[config.mk]
export PLATFORM = asap7
export DESIGN_NAME = tx_sequencer
export DESIGN_NICKNAME = d
export VERILOG_FILES = /design/src/rtl/tx_sequencer.sv
export SDC_FILE = /design/constraint.sdc
export NUM_CORES = 1
export LEC_CHECK = 0
export BUFFER_PORTS_ARGS = -buffer_cell BUFx4_ASAP7_75t_R
export CORE_MARGIN = 2.5
export CORE_UTILIZATION = 53
export CORNER = TC
export CTS_BUF_LIST = BUFx2_ASAP7_75t_R
export CTS_CLUSTER_DIAMETER = 50
export DETAILED_ROUTE_END_ITERATION = 12
export PLACE_DENSITY = 0.83
export SLEW_MARGIN = 25
export SYNTH_ARGS = -nofsm -noshare
export SYNTH_HDL_FRONTEND = slang
export SYNTH_SLANG_ARGS = --single-unit
[constraint.sdc]
# times in ps, capacitances in fF
create_clock -name clock_in -period 300 [get_ports clock_in]
set_input_delay 15 -clock clock_in [delete_from_list [all_inputs] [get_ports clock_in]]
set_output_delay 15 -clock clock_in [all_outputs]
set_load 10 [all_outputs]
[src/rtl/tx_sequencer.sv]
// Sweep scheduler above the IR playback controller. It debounces the button, issues start requests,
// retries after controller failures and shares the delay timer. Optional sweep watchdog: SWEEP_WATCHDOG_EN.
module tx_sequencer #(
    parameter int          DELAY_BITS      = 16,
    parameter int          GAP_TICKS       = 20000,
    parameter int          DEBOUNCE_CYCLES = 50000,
    parameter int          MAX_RETRY       = 3,
    parameter logic [23:0] WATCHDOG_CYCLES = 24'hFFFFFF
) (
    input  logic                  clock_in,
    input  logic                  reset_n_in,
    input  logic                  button_in,
    input  logic                  loop_mode_in,
    input  logic                  abort_in,
    output logic                  ctl_reset_out,
    output logic                  ctl_start_out,
    input  logic                  ctl_busy_in,
    input  logic                  ctl_fail_in,
    input  logic                  ctl_delay_enable_in,
    input  logic                  ctl_delay_start_strobe_in,
    input  logic [DELAY_BITS-1:0] ctl_delay_value_in,
    output logic                  ctl_delay_busy_out,
    output logic                  dly_enable_out,
    output logic                  dly_start_strobe_out,
    output logic [DELAY_BITS-1:0] dly_value_out,
    input  logic                  dly_busy_in,
    output logic                  busy_out,
    output logic                  fail_out,
    output logic [7:0]            sweep_count_out
);

    typedef enum logic [2:0] {
        S_INIT, S_IDLE, S_START, S_WAIT_BUSY, S_RUN, S_GAP, S_RECOVER, S_FAULT
    } state_t;

    localparam int DB_W = $clog2(DEBOUNCE_CYCLES + 1);

    state_t          state;
    logic            btn_meta, btn_sync, btn_level, btn_level_d;
    logic [DB_W-1:0] db_cnt;
    logic            press;
    logic            rst_phase;
    logic [1:0]      wait_cnt;
    logic [7:0]      retry_cnt;
    logic            stop_req;
    logic            loop_latched;
    logic            gap_seen;
    logic            wd_expired;

    // The filtered level only flips once the synchronized input has disagreed with it for the full window.
    always_ff @(posedge clock_in or negedge reset_n_in) begin
        if (!reset_n_in) begin
            btn_meta    <= 1'b0;
            btn_sync    <= 1'b0;
            btn_level   <= 1'b0;
            btn_level_d <= 1'b0;
            db_cnt      <= '0;
        end else begin
            btn_meta    <= button_in;
            btn_sync    <= btn_meta;
            btn_level_d <= btn_level;
            if (btn_sync == btn_level) begin
                db_cnt <= '0;
            end else if (db_cnt == DB_W'(DEBOUNCE_CYCLES - 1)) begin
                btn_level <= btn_sync;
                db_cnt    <= '0;
            end else begin
                db_cnt <= db_cnt + DB_W'(1);
            end
        end
    end

    assign press = btn_level & ~btn_level_d;

`ifdef SWEEP_WATCHDOG_EN
    logic [23:0] wd_cnt;

    always_ff @(posedge clock_in or negedge reset_n_in) begin
        if (!reset_n_in) begin
            wd_cnt <= '0;
        end else if (state == S_START) begin
            wd_cnt <= '0;
        end else if (state == S_WAIT_BUSY || state == S_RUN) begin
            wd_cnt <= wd_cnt + 24'd1;
        end
    end

    assign wd_expired = (state == S_WAIT_BUSY || state == S_RUN) && (wd_cnt == WATCHDOG_CYCLES - 24'd1);
`else
    logic unused_wd;
    assign unused_wd  = ^WATCHDOG_CYCLES;
    assign wd_expired = 1'b0;
`endif

    // Outputs are registered to match the state being entered; abort reuses the S_INIT reset pulse.
    always_ff @(posedge clock_in or negedge reset_n_in) begin
        if (!reset_n_in) begin
            state           <= S_INIT;
            rst_phase       <= 1'b0;
            wait_cnt        <= '0;
            retry_cnt       <= '0;
            stop_req        <= 1'b0;
            loop_latched    <= 1'b0;
            gap_seen        <= 1'b0;
            sweep_count_out <= '0;
            ctl_reset_out   <= 1'b1;
            ctl_start_out   <= 1'b0;
            busy_out        <= 1'b0;
            fail_out        <= 1'b0;
        end else begin
            ctl_start_out <= 1'b0;
            ctl_reset_out <= 1'b0;
            busy_out      <= 1'b1;
            fail_out      <= 1'b0;
            if (abort_in && state != S_INIT) begin
                state         <= S_INIT;
                rst_phase     <= 1'b0;
                ctl_reset_out <= 1'b1;
                retry_cnt     <= '0;
                stop_req      <= 1'b0;
            end else begin
                case (state)
                    S_INIT: begin
                        if (!rst_phase) begin
                            rst_phase     <= 1'b1;
                            ctl_reset_out <= 1'b1;
                        end else begin
                            state    <= S_IDLE;
                            busy_out <= 1'b0;
                        end
                    end
                    S_IDLE: begin
                        if (press) begin
                            state         <= S_START;
                            ctl_start_out <= 1'b1;
                            retry_cnt     <= '0;
                            stop_req      <= 1'b0;
                        end else begin
                            busy_out <= 1'b0;
                        end
                    end
                    S_START: begin
                        state        <= S_WAIT_BUSY;
                        loop_latched <= loop_mode_in;
                        wait_cnt     <= '0;
                    end
                    S_WAIT_BUSY: begin
                        if (wd_expired || (!ctl_busy_in && wait_cnt == 2'd3)) begin
                            state         <= S_RECOVER;
                            rst_phase     <= 1'b0;
                            ctl_reset_out <= 1'b1;
                        end else if (ctl_busy_in) begin
                            state <= S_RUN;
                        end else begin
                            wait_cnt <= wait_cnt + 2'd1;
                        end
                    end
                    S_RUN: begin
                        if (ctl_fail_in || wd_expired) begin
                            state         <= S_RECOVER;
                            rst_phase     <= 1'b0;
                            ctl_reset_out <= 1'b1;
                        end else if (!ctl_busy_in) begin
                            sweep_count_out <= sweep_count_out + 8'd1;
                            retry_cnt       <= '0;
                            if (loop_latched && !(stop_req || press)) begin
                                state    <= S_GAP;
                                gap_seen <= 1'b0;
                            end else begin
                                state    <= S_IDLE;
                                busy_out <= 1'b0;
                            end
                        end else if (press) begin
                            stop_req <= 1'b1;
                        end
                    end
                    S_GAP: begin
                        if (GAP_TICKS == 0 || (gap_seen && !dly_busy_in)) begin
                            if (stop_req || press) begin
                                state    <= S_IDLE;
                                busy_out <= 1'b0;
                            end else begin
                                state         <= S_START;
                                ctl_start_out <= 1'b1;
                            end
                        end else begin
                            if (dly_busy_in) gap_seen <= 1'b1;
                            if (press) stop_req <= 1'b1;
                        end
                    end
                    S_RECOVER: begin
                        if (!rst_phase) begin
                            rst_phase     <= 1'b1;
                            ctl_reset_out <= 1'b1;
                        end else begin
                            retry_cnt <= retry_cnt + 8'd1;
                            if ((9'(retry_cnt) + 9'd1) < 9'(MAX_RETRY)) begin
                                state         <= S_START;
                                ctl_start_out <= 1'b1;
                            end else begin
                                state    <= S_FAULT;
                                busy_out <= 1'b0;
                                fail_out <= 1'b1;
                            end
                        end
                    end
                    S_FAULT: begin
                        busy_out <= 1'b0;
                        fail_out <= 1'b1;
                    end
                    default: begin
                        state     <= S_INIT;
                        rst_phase <= 1'b0;
                    end
                endcase
            end
        end
    end

    // The controller owns the delay timer while a sweep is in flight; the sequencer owns it during the gap.
    always_comb begin
        dly_enable_out       = 1'b0;
        dly_start_strobe_out = 1'b0;
        dly_value_out        = '0;
        ctl_delay_busy_out   = 1'b0;
        case (state)
            S_WAIT_BUSY, S_RUN: begin
                dly_enable_out       = ctl_delay_enable_in;
                dly_start_strobe_out = ctl_delay_start_strobe_in;
                dly_value_out        = ctl_delay_value_in;
                ctl_delay_busy_out   = dly_busy_in;
            end
            S_GAP: begin
                dly_enable_out       = 1'b1;
                dly_start_strobe_out = !gap_seen && (GAP_TICKS != 0);
                dly_value_out        = DELAY_BITS'(GAP_TICKS);
            end
            default: ;
        endcase
    end

endmodule

After elaboration in Yosys (flattened, before gate mapping):

Index checks and enable logic that the tools add are counted.

* register bits: 49
* output and inout port bits: 31

* multiplexer cells: 68
* reductions and logical operators: 28
* order comparisons: 1
* equal/unequal tests: 29
* add/subtract/negate cells: 5
* bitwise operators: 6

Operators by type and width (count)
* $mux 8: 5
* $mux 1: 34
* $mux 3: 11
* $mux 16: 2
* $pmux 16 s2: 1
* $ne 3x3->1 const B: 10
* $pmux 8 s3: 1
* $pmux 3 s7: 1
* $add 16x1->16 const B: 1
* $add 8x1->8 const B: 2
* $eq 16x16->1 const B: 1
* $ne 2x2->1 const B: 7
* $reduce_and 7->1: 2
* $eq 3x3->1 const B: 4
* $pmux 1 s3: 4
* $reduce_bool 4->1: 3
* $reduce_and 5->1: 2
* $add 8x1->9 const B: 1
* $lt 9x2->1 const B: 1
* $ne 4x4->1 const B: 2
* $pmux 1 s2: 4
* $reduce_and 4->1: 2
* $reduce_bool 8->1: 1
* $eq 3x2->1 const B: 2
* other kinds (18): 33

Depth between registers and ports, before layout:

Gate-level depths: netlist of run 1.

* depth in word-level cells: 10
* depth in mapped cells: 7
* gate-level depth less buffers: 5

Least setup slack after synthesis of run 1:

No wires, ideal clock.

* path kind: register -> register
* start: reg db_cnt[0]
* end: reg db_cnt[15]
* stages on the path, launching flop included: 7
* library setup time: 18.7 ps
* arrival: 293.0 ps
* setup slack: -11.8 ps
* buffers on the path: 1
* period minus slack after synthesis: 311.8 ps
* data required time: 281.3 ps
* cell sequence: DFFASRHQNx1 -> OR5x1 -> BUFx3 -> OR4x1 -> OR4x1 -> XOR2x2 -> AND2x2

* longest elaborated chain between the ends: 3

RTL lines
* start: declaration: line 40 `logic [DB_W-1:0] db_cnt;`
* start signal: assignment: line 68 `db_cnt <= db_cnt + DB_W'(1);`
* $add 16x1->16 or $eq 16x16->1 (tied branches): line 68, 64
* $mux 16 (*): line 64 `end else if (db_cnt == DB_W'(DEBOUNCE_CYCLES - 1)) begin`
* $mux 16 (*): line 62 `if (btn_sync == btn_level) begin`

Every way passes the cells marked *; elsewhere a longest branch is shown, timed or not.
A chain may end at the register's enable or synchronous reset.

Final worst setup path of run 1:

* start: reg state[0]
* end: out dly_value_out[2]

* longest elaborated chain between the ends: 3

RTL lines
* start: declaration: line 38 `state_t state;`
* start signal: assignment: line 98 `state <= S_INIT;`
* start signal: assignment: line 116 `state <= S_INIT;`
* start signal: assignment: line 128 `state <= S_IDLE;`
* $eq 3x2->1 or $eq 3x3->1 (tied branches): line 226 `case (state)`
* $reduce_or 2->1: line 226
* $pmux 16 s2 (*): line 226
* end: declaration: line 25 `output logic [DELAY_BITS-1:0] dly_value_out,`

Marks and branches as above.

==> out/qor.yml, run 1 <==
layout:
  n_antenna_cell: 0
  design_area_um2: 58.83
  syn_to_final_growth_pct: 35.72
  fillers: 372
  fin_nets: 492
  drive_above_1_share: 0.3833
die:
  die_h_um: 14.04
  rows: 32
  core_um2: 77.45
  io_pins: 57
  initial_utilization: 0.5597
  dieArea_um2: 197.2
  die-width_um: 14.04
synthesis:
  synth_seq_area_share: 0.4285
  synthArstFlopShare: 1.000
  ys.warnings.count: 1
  syn_area_per_cell_um2: 0.1355
  postSynthCellCount: 320
  synthDistinctLibCells: 33
  synth_top_area_frac: 0.4285
  synth-seq-cells: 49
  synthTopCellsByCount: "DFFASRHQNx1, INVx1, AND2x2"
  synth_area_leaders: "DFFASRHQNx1, AND2x2, AND3x1"
  syn_area_um2: 43.35
  synth_flop_cell: "DFFASRHQNx1"
  yosysMostFrequentCell: "DFFASRHQNx1"
  yosysTopAreaCell: "DFFASRHQNx1"
setup_path:
  slowest_delay_ps: 75
  critPathTopFamily: "flip-flops"
  start_kind: "flop"
  criticalPathCategory: "reg -> out"
  crit_path_frequent_cell: "BUFx6f"
  path_cells: "BUFx6f, OR2x2, NOR2x1, AO21x2, BUFx3, AND2x2, BUFx6f"
  cp-end-kind: "output pin"
  crit_buf_inv: 3
  slowest_stage: "DFFASRHQNx1"
  reg2regPathDepth: 7
  rrSetupSlack_ps: 2
  critPathArrivalTime_ps: 299
  required_ps: 285
  cp.depth: 7
  crit_path_max_fanout: 5
timing:
  finalMaxSlewViolations: 0
  slew_headroom: 0.3397
  min_period_ps: 313.5
  worst_pin_slew_ps: 211.3
  rsz0062_at_grt: "true"
  finalSetupViolCount: 19
  hold_ws_ps: 3.144
  finalCritPeriodShare: 1.045
  fmax_ghz: 3.189
  hold_violations: 0
  skew_ps: 7.107
  setup_tns_ps: -187.9
  finalWorstSetupSlack_ps: -13.53
grt:
  grt_overflow: 0
  grt_max_degree: 49
  grt_pass1_vias: 3306
  track_usage: 0.06018
  grt_pass1_wl_mm: 1.560
drt:
  wl_m2_um: 289
  wl_m3_um: 560
  dr.first_iter.drc_count: 88
  avgViaCountPerCell: 6.661
  wl_m4_um: 91
  drc: 0
  wire_per_inst_um: 1.863
  dr.pass1.iters: 4
  drt-total-wl_um: 989
  ant_nets: 0
  via_count: 3537
placed_design:
  place.gp.congestion: 0.5735
  hpwlAfterDp_um: 746.9
  placed_area_um2: 54.35
  numPortBuffers: 56
clocking:
  cts_tree: "built"
  cts-root-buf: "BUFx2"
  clock_path_buffers: 2
  clock-sinks: 49
  numCtsBuffers: 5
  clkLatencyLatePin_ps: 60
  ctsHtreeMaxLevel: 2
  clkSlewWorstSetupHoldPaths_ps: 48
hold_path:
  hp-class: "in -> async"
power_and_ir_drop:
  ir_drop_mv: 7.120
  power_density_nw_per_um2: 15500
  power_leakage_nw: 53.75
  p_total_uw: 912.0
run:
  maxCapViolations: 0
outcome:
  outcome: "complete, but fails checks"
  violations: "negative setup slack"
[metrics by stage]
| step | std cells | util | worst slack (ps) |
|---|---|---|---|
| after floorplan | 368 | - | -6.830 |
| after global placement | 501 | 0.7018 | 21.35 |
| after detailed placement | 501 | 0.7018 | 18.99 |
| after CTS | 526 | 0.7523 | -13.92 |
| after global routing | 531 | 0.7596 | -23.87 |
| final | 531 | 0.7596 | -13.53 |
[logic make-up (layout without fill, tap and decap cells)]
logic type,after synthesis,in the layout,synth area share
xor gates and xnor gates,11,11,0.04104
DFF,49,49,0.4285
and+or+nand+nor,146,146,0.3071
other,1,49,0.001009
AOI/OAI and AO/OA,63,63,0.1625
buffers and inverters,50,149,0.05987
[metal layers]
| metal | global-route usage | vias to the layer above | share of wire |
|---|---|---|---|
| M1 | - | 1345 | - |
| M6 | 0 | 0 | 0 |
| M7 | 0 | - | 0 |
| M3 | 0.1383 | 256 | 0.57 |
| M4 | 0.01865 | 69 | 0.092 |
| M5 | 0.01859 | 0 | 0.049 |
| M2 | 0.1136 | 1867 | 0.29 |
[layout by cell type, fill, tap and decap left out, types with 8 or more instances in the layout]
master,count
NAND2x1,17
INVx1,37
OR3x1,22
AO21x1,21
OA21x2,10
TIEHIx1,49
OAI21x1,8
BUFx2,16
NOR2x1,17
BUFx3,32
AND2x2,24
BUFx6f,15
AND2x4,8
BUFx4,37
DFFASRHQNx1,49
OR4x1,15
AND3x1,27
[sequential cells by signal, summed over array words and instances, names as in the netlist]
name and count:
loop_latched 1, busy_out 1, btn_meta 1, state 3
btn_sync 1, stop_req 1, db_cnt 16, rst_phase 1
btn_level_d 1, retry_cnt 8, fail_out 1, sweep_count_out 8
gap_seen 1, ctl_start_out 1, wait_cnt 2, ctl_reset_out 1
btn_level 1
[worst paths after layout]
kind	from	to
min in group clock_in	dly_busy_in	ctl_start_out
min	reset_n_in	ctl_reset_out
max	state[0]	dly_value_out[2]
max reg2reg	state[0]	state[1]
max in group asynchronous	reset_n_in	db_cnt[3]
min reg2reg	btn_meta	btn_sync
[tightest hold or removal path: cells and delay by family]
family	cells	cell delay (ps)
buf+inv	5	85
[final cells by class]
| type | count | area, µm² | area share |
|---|---|---|---|
| clock inverter | 3 | 0.2624 | 0.004461 |
| multi-input combinational | 220 | 22.61 | 0.3844 |
| tap | 64 | 1.866 | 0.03172 |
| timing repair buffer | 102 | 11.26 | 0.1913 |
| tie | 49 | 2.143 | 0.03643 |
| sequential | 49 | 18.57 | 0.3157 |
| inverter | 39 | 1.750 | 0.02974 |
| clock buffer | 5 | 0.3645 | 0.006196 |
[report_power, final]
part | internal [mW] | leakage (nW) | total (mW) | switching (mW)
registers | 0.171 | 7.49 | 0.196 | 0.0246
logic | 0.284 | 45.6 | 0.629 | 0.344
clock network | 0.0225 | 0.648 | 0.0877 | 0.0652
total | 0.478 | 53.7 | 0.912 | 0.434
[repair_timing]
item | 4_1_cts | 5_1_grt
endpoints found under the setup margin | 19 | 25
setup buffers | 5 | 5
hold endpoints to repair | 52 | 0
hold buffers | 10 | 0
resized for setup | 52 | 6
cloned | 2 | 0
pin swaps | 8 | 11
Power figures use the tool's default switching activity.
==> run 2, diff against run 1 <==
--- a/config.mk
+++ b/config.mk
@@ -12,8 +12,10 @@
 export CTS_BUF_LIST = BUFx2_ASAP7_75t_R
 export CTS_CLUSTER_DIAMETER = 50
 export DETAILED_ROUTE_END_ITERATION = 12
+export GPL_ROUTABILITY_DRIVEN = 0
 export PLACE_DENSITY = 0.83
 export SLEW_MARGIN = 25
 export SYNTH_ARGS = -nofsm -noshare
 export SYNTH_HDL_FRONTEND = slang
 export SYNTH_SLANG_ARGS = --single-unit
+export TNS_END_PERCENT = 5
==> out/qor.yml, run 2 (synthesis gave the netlist of run 1 again) <==
placed_design:
  hpwlAfterDp_um: 756.6  # was 746.9 µm
  pre_cts_ws_ps: 8.685  # was 18.99 ps
  dp_cells: 496  # was 501
  numPortBuffers: 56  # unchanged
  placed_area_um2: 53.98  # was 54.35 µm²
setup_path:
  start_kind: "flop"  # unchanged
  required_ps: 285  # about the same
  critPathArrivalTime_ps: 295  # was 299 ps
  cp-end-kind: "output pin"  # unchanged
  crit_path_max_fanout: 6  # was 5
  criticalPathCategory: "reg -> out"  # unchanged
timing:
  slew_headroom: 0.8112  # was 0.3397
  skew_ps: 6.507  # was 7.107 ps
  finalMaxSlewViolations: 0  # unchanged
  hold_violations: 0  # unchanged
  finalCritPeriodShare: 1.034  # was 1.045
  worst_pin_slew_ps: 60.42  # was 211.3 ps
  fmax_ghz: 3.222  # was 3.189 GHz
  hold_ws_ps: 5.259  # was 3.144 ps
  finalWorstSetupSlack_ps: -10.33  # was -13.53 ps
  rsz0062_at_grt: "true"  # unchanged
  min_period_ps: 310.3  # was 313.5 ps
  finalSetupViolCount: 19  # unchanged
layout:
  largest_register_ffs: 16  # unchanged
  reg_top3: "db_cnt: 16 flops, retry_cnt: 8 flops, sweep_count_out: 8 flops"  # unchanged
  design_area_um2: 59.08  # was 58.83 µm²
  final_cells: 525  # was 531
  multi_input_area_um2: 22.63  # was 22.61 µm²
  fillers: 373  # was 372
  regMostFlops: "db_cnt"  # unchanged
  final_cell_mix: "DFFASRHQNx1, TIEHIx1, INVx1, BUFx4, AND3x1"  # was DFFASRHQNx1, TIEHIx1, INVx1, BUFx4, BUFx3
  drive_above_1_share: 0.3796  # was 0.3833
  regArea_um2: 18.57  # unchanged
  syn_to_final_growth_pct: 36.29  # was 35.72%
  fin_nets: 487  # was 492
  n_antenna_cell: 0  # unchanged
power_and_ir_drop:
  clock_power_share: 0.092  # was 0.096
  seq_power_share: 0.216  # was 0.215
  internal_power_uw: 478.1  # about the same
  power_leakage_nw: 53.89  # was 53.75 nW
  p_total_uw: 908.4  # was 912.0 µW
  switching_share: 0.4736  # was 0.4757
  comb_power_share: 0.692  # was 0.689
  power_density_nw_per_um2: 15380  # was 15500 nW/µm²
  ir_drop_mv: 6.795  # was 7.120 mV
  p_sw_uw: 430.2  # was 433.8 µW
grt:
  grt_pass1_vias: 3234  # was 3306
  grt_overflow: 0  # unchanged
  track_usage: 0.06068  # was 0.06018
  grt_max_degree: 49  # unchanged
  grt_pass1_wl_mm: 1.584  # was 1.560 mm
drt:
  wl_m4_um: 91  # unchanged
  via_count: 3538  # was 3537
  wl_m2_um: 308  # was 289 µm
  avgViaCountPerCell: 6.739  # was 6.661
  drt-total-wl_mm: 1.020  # was 989 µm
  dr.first_iter.drc_count: 140  # was 88
  drc: 0  # unchanged
  ant_nets: 0  # unchanged
  wire_per_inst_um: 1.943  # was 1.863 µm
  wl_m3_um: 551  # was 560 µm
  dr.pass1.iters: 4  # unchanged
die:
  rows: 32  # unchanged
  io_pins: 57  # unchanged
  die-width_um: 14.04  # unchanged
  initial_utilization: 0.5597  # unchanged
  die_h_um: 14.04  # unchanged
  dieArea_um2: 197.2  # unchanged
  core_um2: 77.45  # unchanged
clocking:
  cts-root-buf: "BUFx2"  # unchanged
  cts_tree: "built"  # unchanged
  ctsHtreeMaxLevel: 2  # unchanged
  clkLatencyLatePin_ps: 58  # was 60 ps
  clock-sinks: 49  # unchanged
  clkSlewWorstSetupHoldPaths_ps: 45  # was 48 ps
  numCtsBuffers: 5  # unchanged
  clock_path_buffers: 2  # unchanged
outcome:
  outcome: "complete, but fails checks"  # unchanged
  violations: "negative setup slack"  # unchanged
run:
  maxCapViolations: 0  # unchanged
hold_path:
  hp-class: "in -> async"  # unchanged
[run 2: worst max-delay path, stage by stage, from the launching register on]
cell	delay [ps]
DFFASRHQNx1	71
BUFx6f	23
OR2x2	21
NOR2x1	13
AO21x2	38
BUFx6f	24
AO21x1	23
BUFx6f	24
[run 2: path summary, 6_finish.rpt]
| kind | to | cells past startpoint | startpoint | slack, ps |
|---|---|---|---|---|
| setup reg to reg | sweep_count_out[7] | 6 | state[1] | -3 |
| hold reg to reg | btn_sync | 1 | btn_meta | 46 |
| min in group clock_in | btn_meta | 4 | button_in | 8 |
| hold / removal | ctl_reset_out | 5 | reset_n_in | 5 |
| setup / recovery | dly_value_out[11] | 7 | state[0] | -10 |
| max in group asynchronous | db_cnt[9] | 7 | reset_n_in | 186 |
[run 2: final cells by class]
cell class	instances	area share
inverter	39	0.02937
tap	64	0.03159
clock buffer	5	0.006170
tie	49	0.03628
timing repair buffer	97	0.1927
sequential	49	0.3144
multi-input combinational	220	0.3830
clock inverter	2	0.006417
[run 2: per-layer routing]
layer | up-vias | track usage | share of wire
M3 | 256 | 0.1363 | 0.54
M7 | - | 0 | 0
M4 | 57 | 0.01625 | 0.089
M5 | 0 | 0.02328 | 0.068
M6 | 0 | 0 | 0
M1 | 1334 | - | -
M2 | 1891 | 0.1164 | 0.30
[run 2: power by group through the flow]
stage          registers, mW  logic [mW]  clock network (mW)
2_1_floorplan          0.203       0.401                   0
3_3_place_gp           0.202       0.531                   0
3_5_place_dp           0.202       0.536                   0
4_1_cts                0.196       0.613              0.0853
5_1_grt                0.198       0.649              0.0907
6_report               0.196       0.629              0.0837
[run 2: what timing repair did]
action	CTS	global route
gates cloned	1	0
endpoints found under the hold margin	54	0
hold buffers	12	0
setup endpoints to repair	19	23
resized for setup	53	6
pin swaps	3	0
setup buffers	6	1
[run 2: through the flow]
step	utilization	setup TNS (ps)
after floorplan	-	-47.27
after global placement	0.6969	0
after detailed placement	0.6969	0
after CTS	0.7502	-147.8
after global routing	0.7628	-342.7
final	0.7628	-128.3
==> run 3, diff against run 2 <==
--- a/config.mk
+++ b/config.mk
@@ -18,4 +18,4 @@
 export SYNTH_ARGS = -nofsm -noshare
 export SYNTH_HDL_FRONTEND = slang
 export SYNTH_SLANG_ARGS = --single-unit
-export TNS_END_PERCENT = 5
+export TNS_END_PERCENT = 100
==> constraint.sdc (replaced) <==
# times in ps, capacitances in fF
create_clock -name clock_in -period 270 [get_ports clock_in]
set_input_delay 13.5 -clock clock_in [delete_from_list [all_inputs] [get_ports clock_in]]
set_output_delay 13.5 -clock clock_in [all_outputs]
set_load 10 [all_outputs]
==> out/qor.yml, run 3 (synthesis gave the netlist of run 1 again) <==
die:
  die_h_um: 14.04  # unchanged
  die-width_um: 14.04  # unchanged
  rows: 32  # unchanged
  io_pins: 57  # unchanged
  core_um2: 77.45  # unchanged
  initial_utilization: 0.5597  # unchanged
  dieArea_um2: 197.2  # unchanged
clocking:
  clock-sinks: 49  # unchanged
  clock_path_buffers: 2  # unchanged
  cts_tree: "built"  # unchanged
  cts-root-buf: "BUFx2"  # unchanged
  clkLatencyLatePin_ps: 59  # was 58 ps
  clkSlewWorstSetupHoldPaths_ps: 47  # was 45 ps
  ctsHtreeMaxLevel: 2  # unchanged
  numCtsBuffers: 5  # unchanged
timing:
  skew_ps: 6.254  # was 6.507 ps
  slew_headroom: 0.3451  # was 0.8112
  fmax_ghz: 3.210
  finalWorstSetupSlack_ps: -41.49  # was -10.33 ps
  setup_tns_ps: -1069  # was -128.3 ps
  finalMaxSlewViolations: 0  # unchanged
  min_period_ps: 311.5
  finalCritPeriodShare: 1.154
  hold_violations: 0  # unchanged
  finalSetupViolCount: 37  # was 19
  worst_pin_slew_ps: 209.6  # was 60.42 ps
  rsz0062_at_grt: "true"  # unchanged
  hold_ws_ps: 2.327  # was 5.259 ps
layout:
  reg_top3: "db_cnt: 16 flops, retry_cnt: 8 flops, sweep_count_out: 8 flops"  # unchanged
  fillers: 367  # was 373
  final_util: 0.8142  # was 0.7628
  syn_to_final_growth_pct: 45.48  # was 36.29%
  n_antenna_cell: 0  # unchanged
  regArea_um2: 18.57  # unchanged
  regMostFlops: "db_cnt"  # unchanged
  final_cell_mix: "BUFx3, DFFASRHQNx1, TIEHIx1"  # was DFFASRHQNx1, TIEHIx1, INVx1, BUFx4, AND3x1
  layout_commonest_cell: "BUFx3"
  final_cells: 562  # was 525
  fin_nets: 523  # was 487
  multi_input_area_um2: 23.23  # was 22.63 µm²
  largest_register_ffs: 16  # unchanged
  drive_above_1_share: 0.4478  # was 0.3796
setup_path:
  rrSetupSlack_ps: -38  # was -3 ps
  r2r_end: "retry_cnt[7]"  # was sweep_count_out[7]
  cp-end-kind: "output pin"  # unchanged
  required_ps: 257  # was 285 ps
  crit_path_max_fanout: 8  # was 6
  criticalPathCategory: "reg -> out"  # unchanged
  slowest_delay_ps: 80  # was 71 ps
  slowest_stage: "DFFASRHQNx1"  # unchanged
  critPathArrivalTime_ps: 298  # was 295 ps
  start_kind: "flop"  # unchanged
  reg2regPathDepth: 9  # was 6
  r2r_start: "state[0]"  # was state[1]
  path_cells: "BUFx3, AND2x4, AO21x2, BUFx6f, AO21x2, BUFx6f"  # was BUFx6f, OR2x2, NOR2x1, AO21x2, BUFx6f, AO21x1, BUFx6f
outcome:
  violations: "negative setup slack"  # unchanged
  outcome: "complete, but fails checks"  # unchanged
power_and_ir_drop:
  power_leakage_nw: 62.53  # was 53.89 nW
  power_density_nw_per_um2: 17750  # was 15380 nW/µm²
  ir_drop_mv: 6.290  # was 6.795 mV
grt:
  grt_pass1_wl_mm: 1.758  # was 1.584 mm
  grt_max_degree: 49  # unchanged
  grt_pass1_vias: 3592  # was 3234
  grt_overflow: 0  # unchanged
  track_usage: 0.06806  # was 0.06068
hold_path:
  whs_endpoint: "wait_cnt[0]"
  min_from: "ctl_busy_in"
  hp-class: "in -> reg"  # was in -> async
  hold_depth: 4
placed_design:
  pre_cts_ws_ps: -7.430  # was 8.685 ps
  hpwlAfterDp_um: 807.1  # was 756.6 µm
  dp_cells: 521  # was 496
  numPortBuffers: 56  # unchanged
drt:
  ant_nets: 0  # unchanged
  wire_per_inst_um: 2.114  # was 1.943 µm
  drc: 0  # unchanged
  via_count: 3806  # was 3538
  avgViaCountPerCell: 6.772  # was 6.739
  drt-total-wl_mm: 1.188  # was 1.020 mm
  dr.pass1.iters: 3  # was 4
  dr.first_iter.drc_count: 86  # was 140
run:
  maxCapViolations: 0  # unchanged
-- run 3: changes by cell type in the layout (fill, tap and decap cells not counted), sizes merged --
cell,before,now
CKINVDC,1,0
BUF,102,139
INV,40,41
-- run 3: power by group --
group          internal, mW  leakage [nW]  switching, mW
Clock                0.0264         0.614         0.0722
Sequential            0.190          7.49         0.0276
Combinational         0.384          54.4          0.418
-- run 3: area by class of cell --
class                   count  share of cell area
tie cells                  49             0.03399
clock buffers               6            0.006936
flip-flops and latches     49              0.2946
repair buffers            133              0.2356
inverters                  39             0.02821
multi-input cells         220              0.3683
well taps                  64             0.02960
clock inverters             2            0.002775
-- run 3: repair_timing --
action	in CTS	in global routing
setup buffers	13	12
hold buffers	10	0
gates cloned	1	0
pin swaps	25	17
endpoints found under the setup margin	35	42
resized for setup	60	9
hold endpoints to repair	52	0
-- run 3: routing by layer --
layer,vias to the layer above,track usage,wire length (µm)
M2,2066,0.1307,341
M5,0,0.01654,51
M4,58,0.02006,130
M7,-,0,0
M1,1406,-,-
M6,0,0,0
M3,276,0.1586,665
-- run 3: how the worst max path moves through the flow --
| stage | startpoint | endpoint | slack (ps) | cells after the start |
|---|---|---|---|---|
| 6_report | state[1] | dly_value_out[9] | -41 | 6 |
| 4_1_cts | state[1] | dly_value_out[11] | -41 | 6 |
| 3_3_place_gp | db_cnt[1] | db_cnt[15] | -4 | 5 |
| 5_1_grt | state[1] | dly_value_out[11] | -48 | 6 |
| 3_5_place_dp | db_cnt[1] | db_cnt[15] | -7 | 5 |
| 2_1_floorplan | db_cnt[1] | db_cnt[15] | -37 | 6 |
-- run 3: critical path, delay by kind of cell (launching register included) --
kind	cells	cell delay, ps
flops	1	80
buf+inv	3	78
compound gates	2	57
simple gates	1	20
-- run 3: per-stage QoR --
stage	instance area, µm²	power [mW]
after floorplan	46.36	0.7005
final	63.06	1.119
after CTS	61.98	1.071
after global routing	63.06	1.146
after global placement	56.98	0.8678
after detailed placement	56.98	0.8733
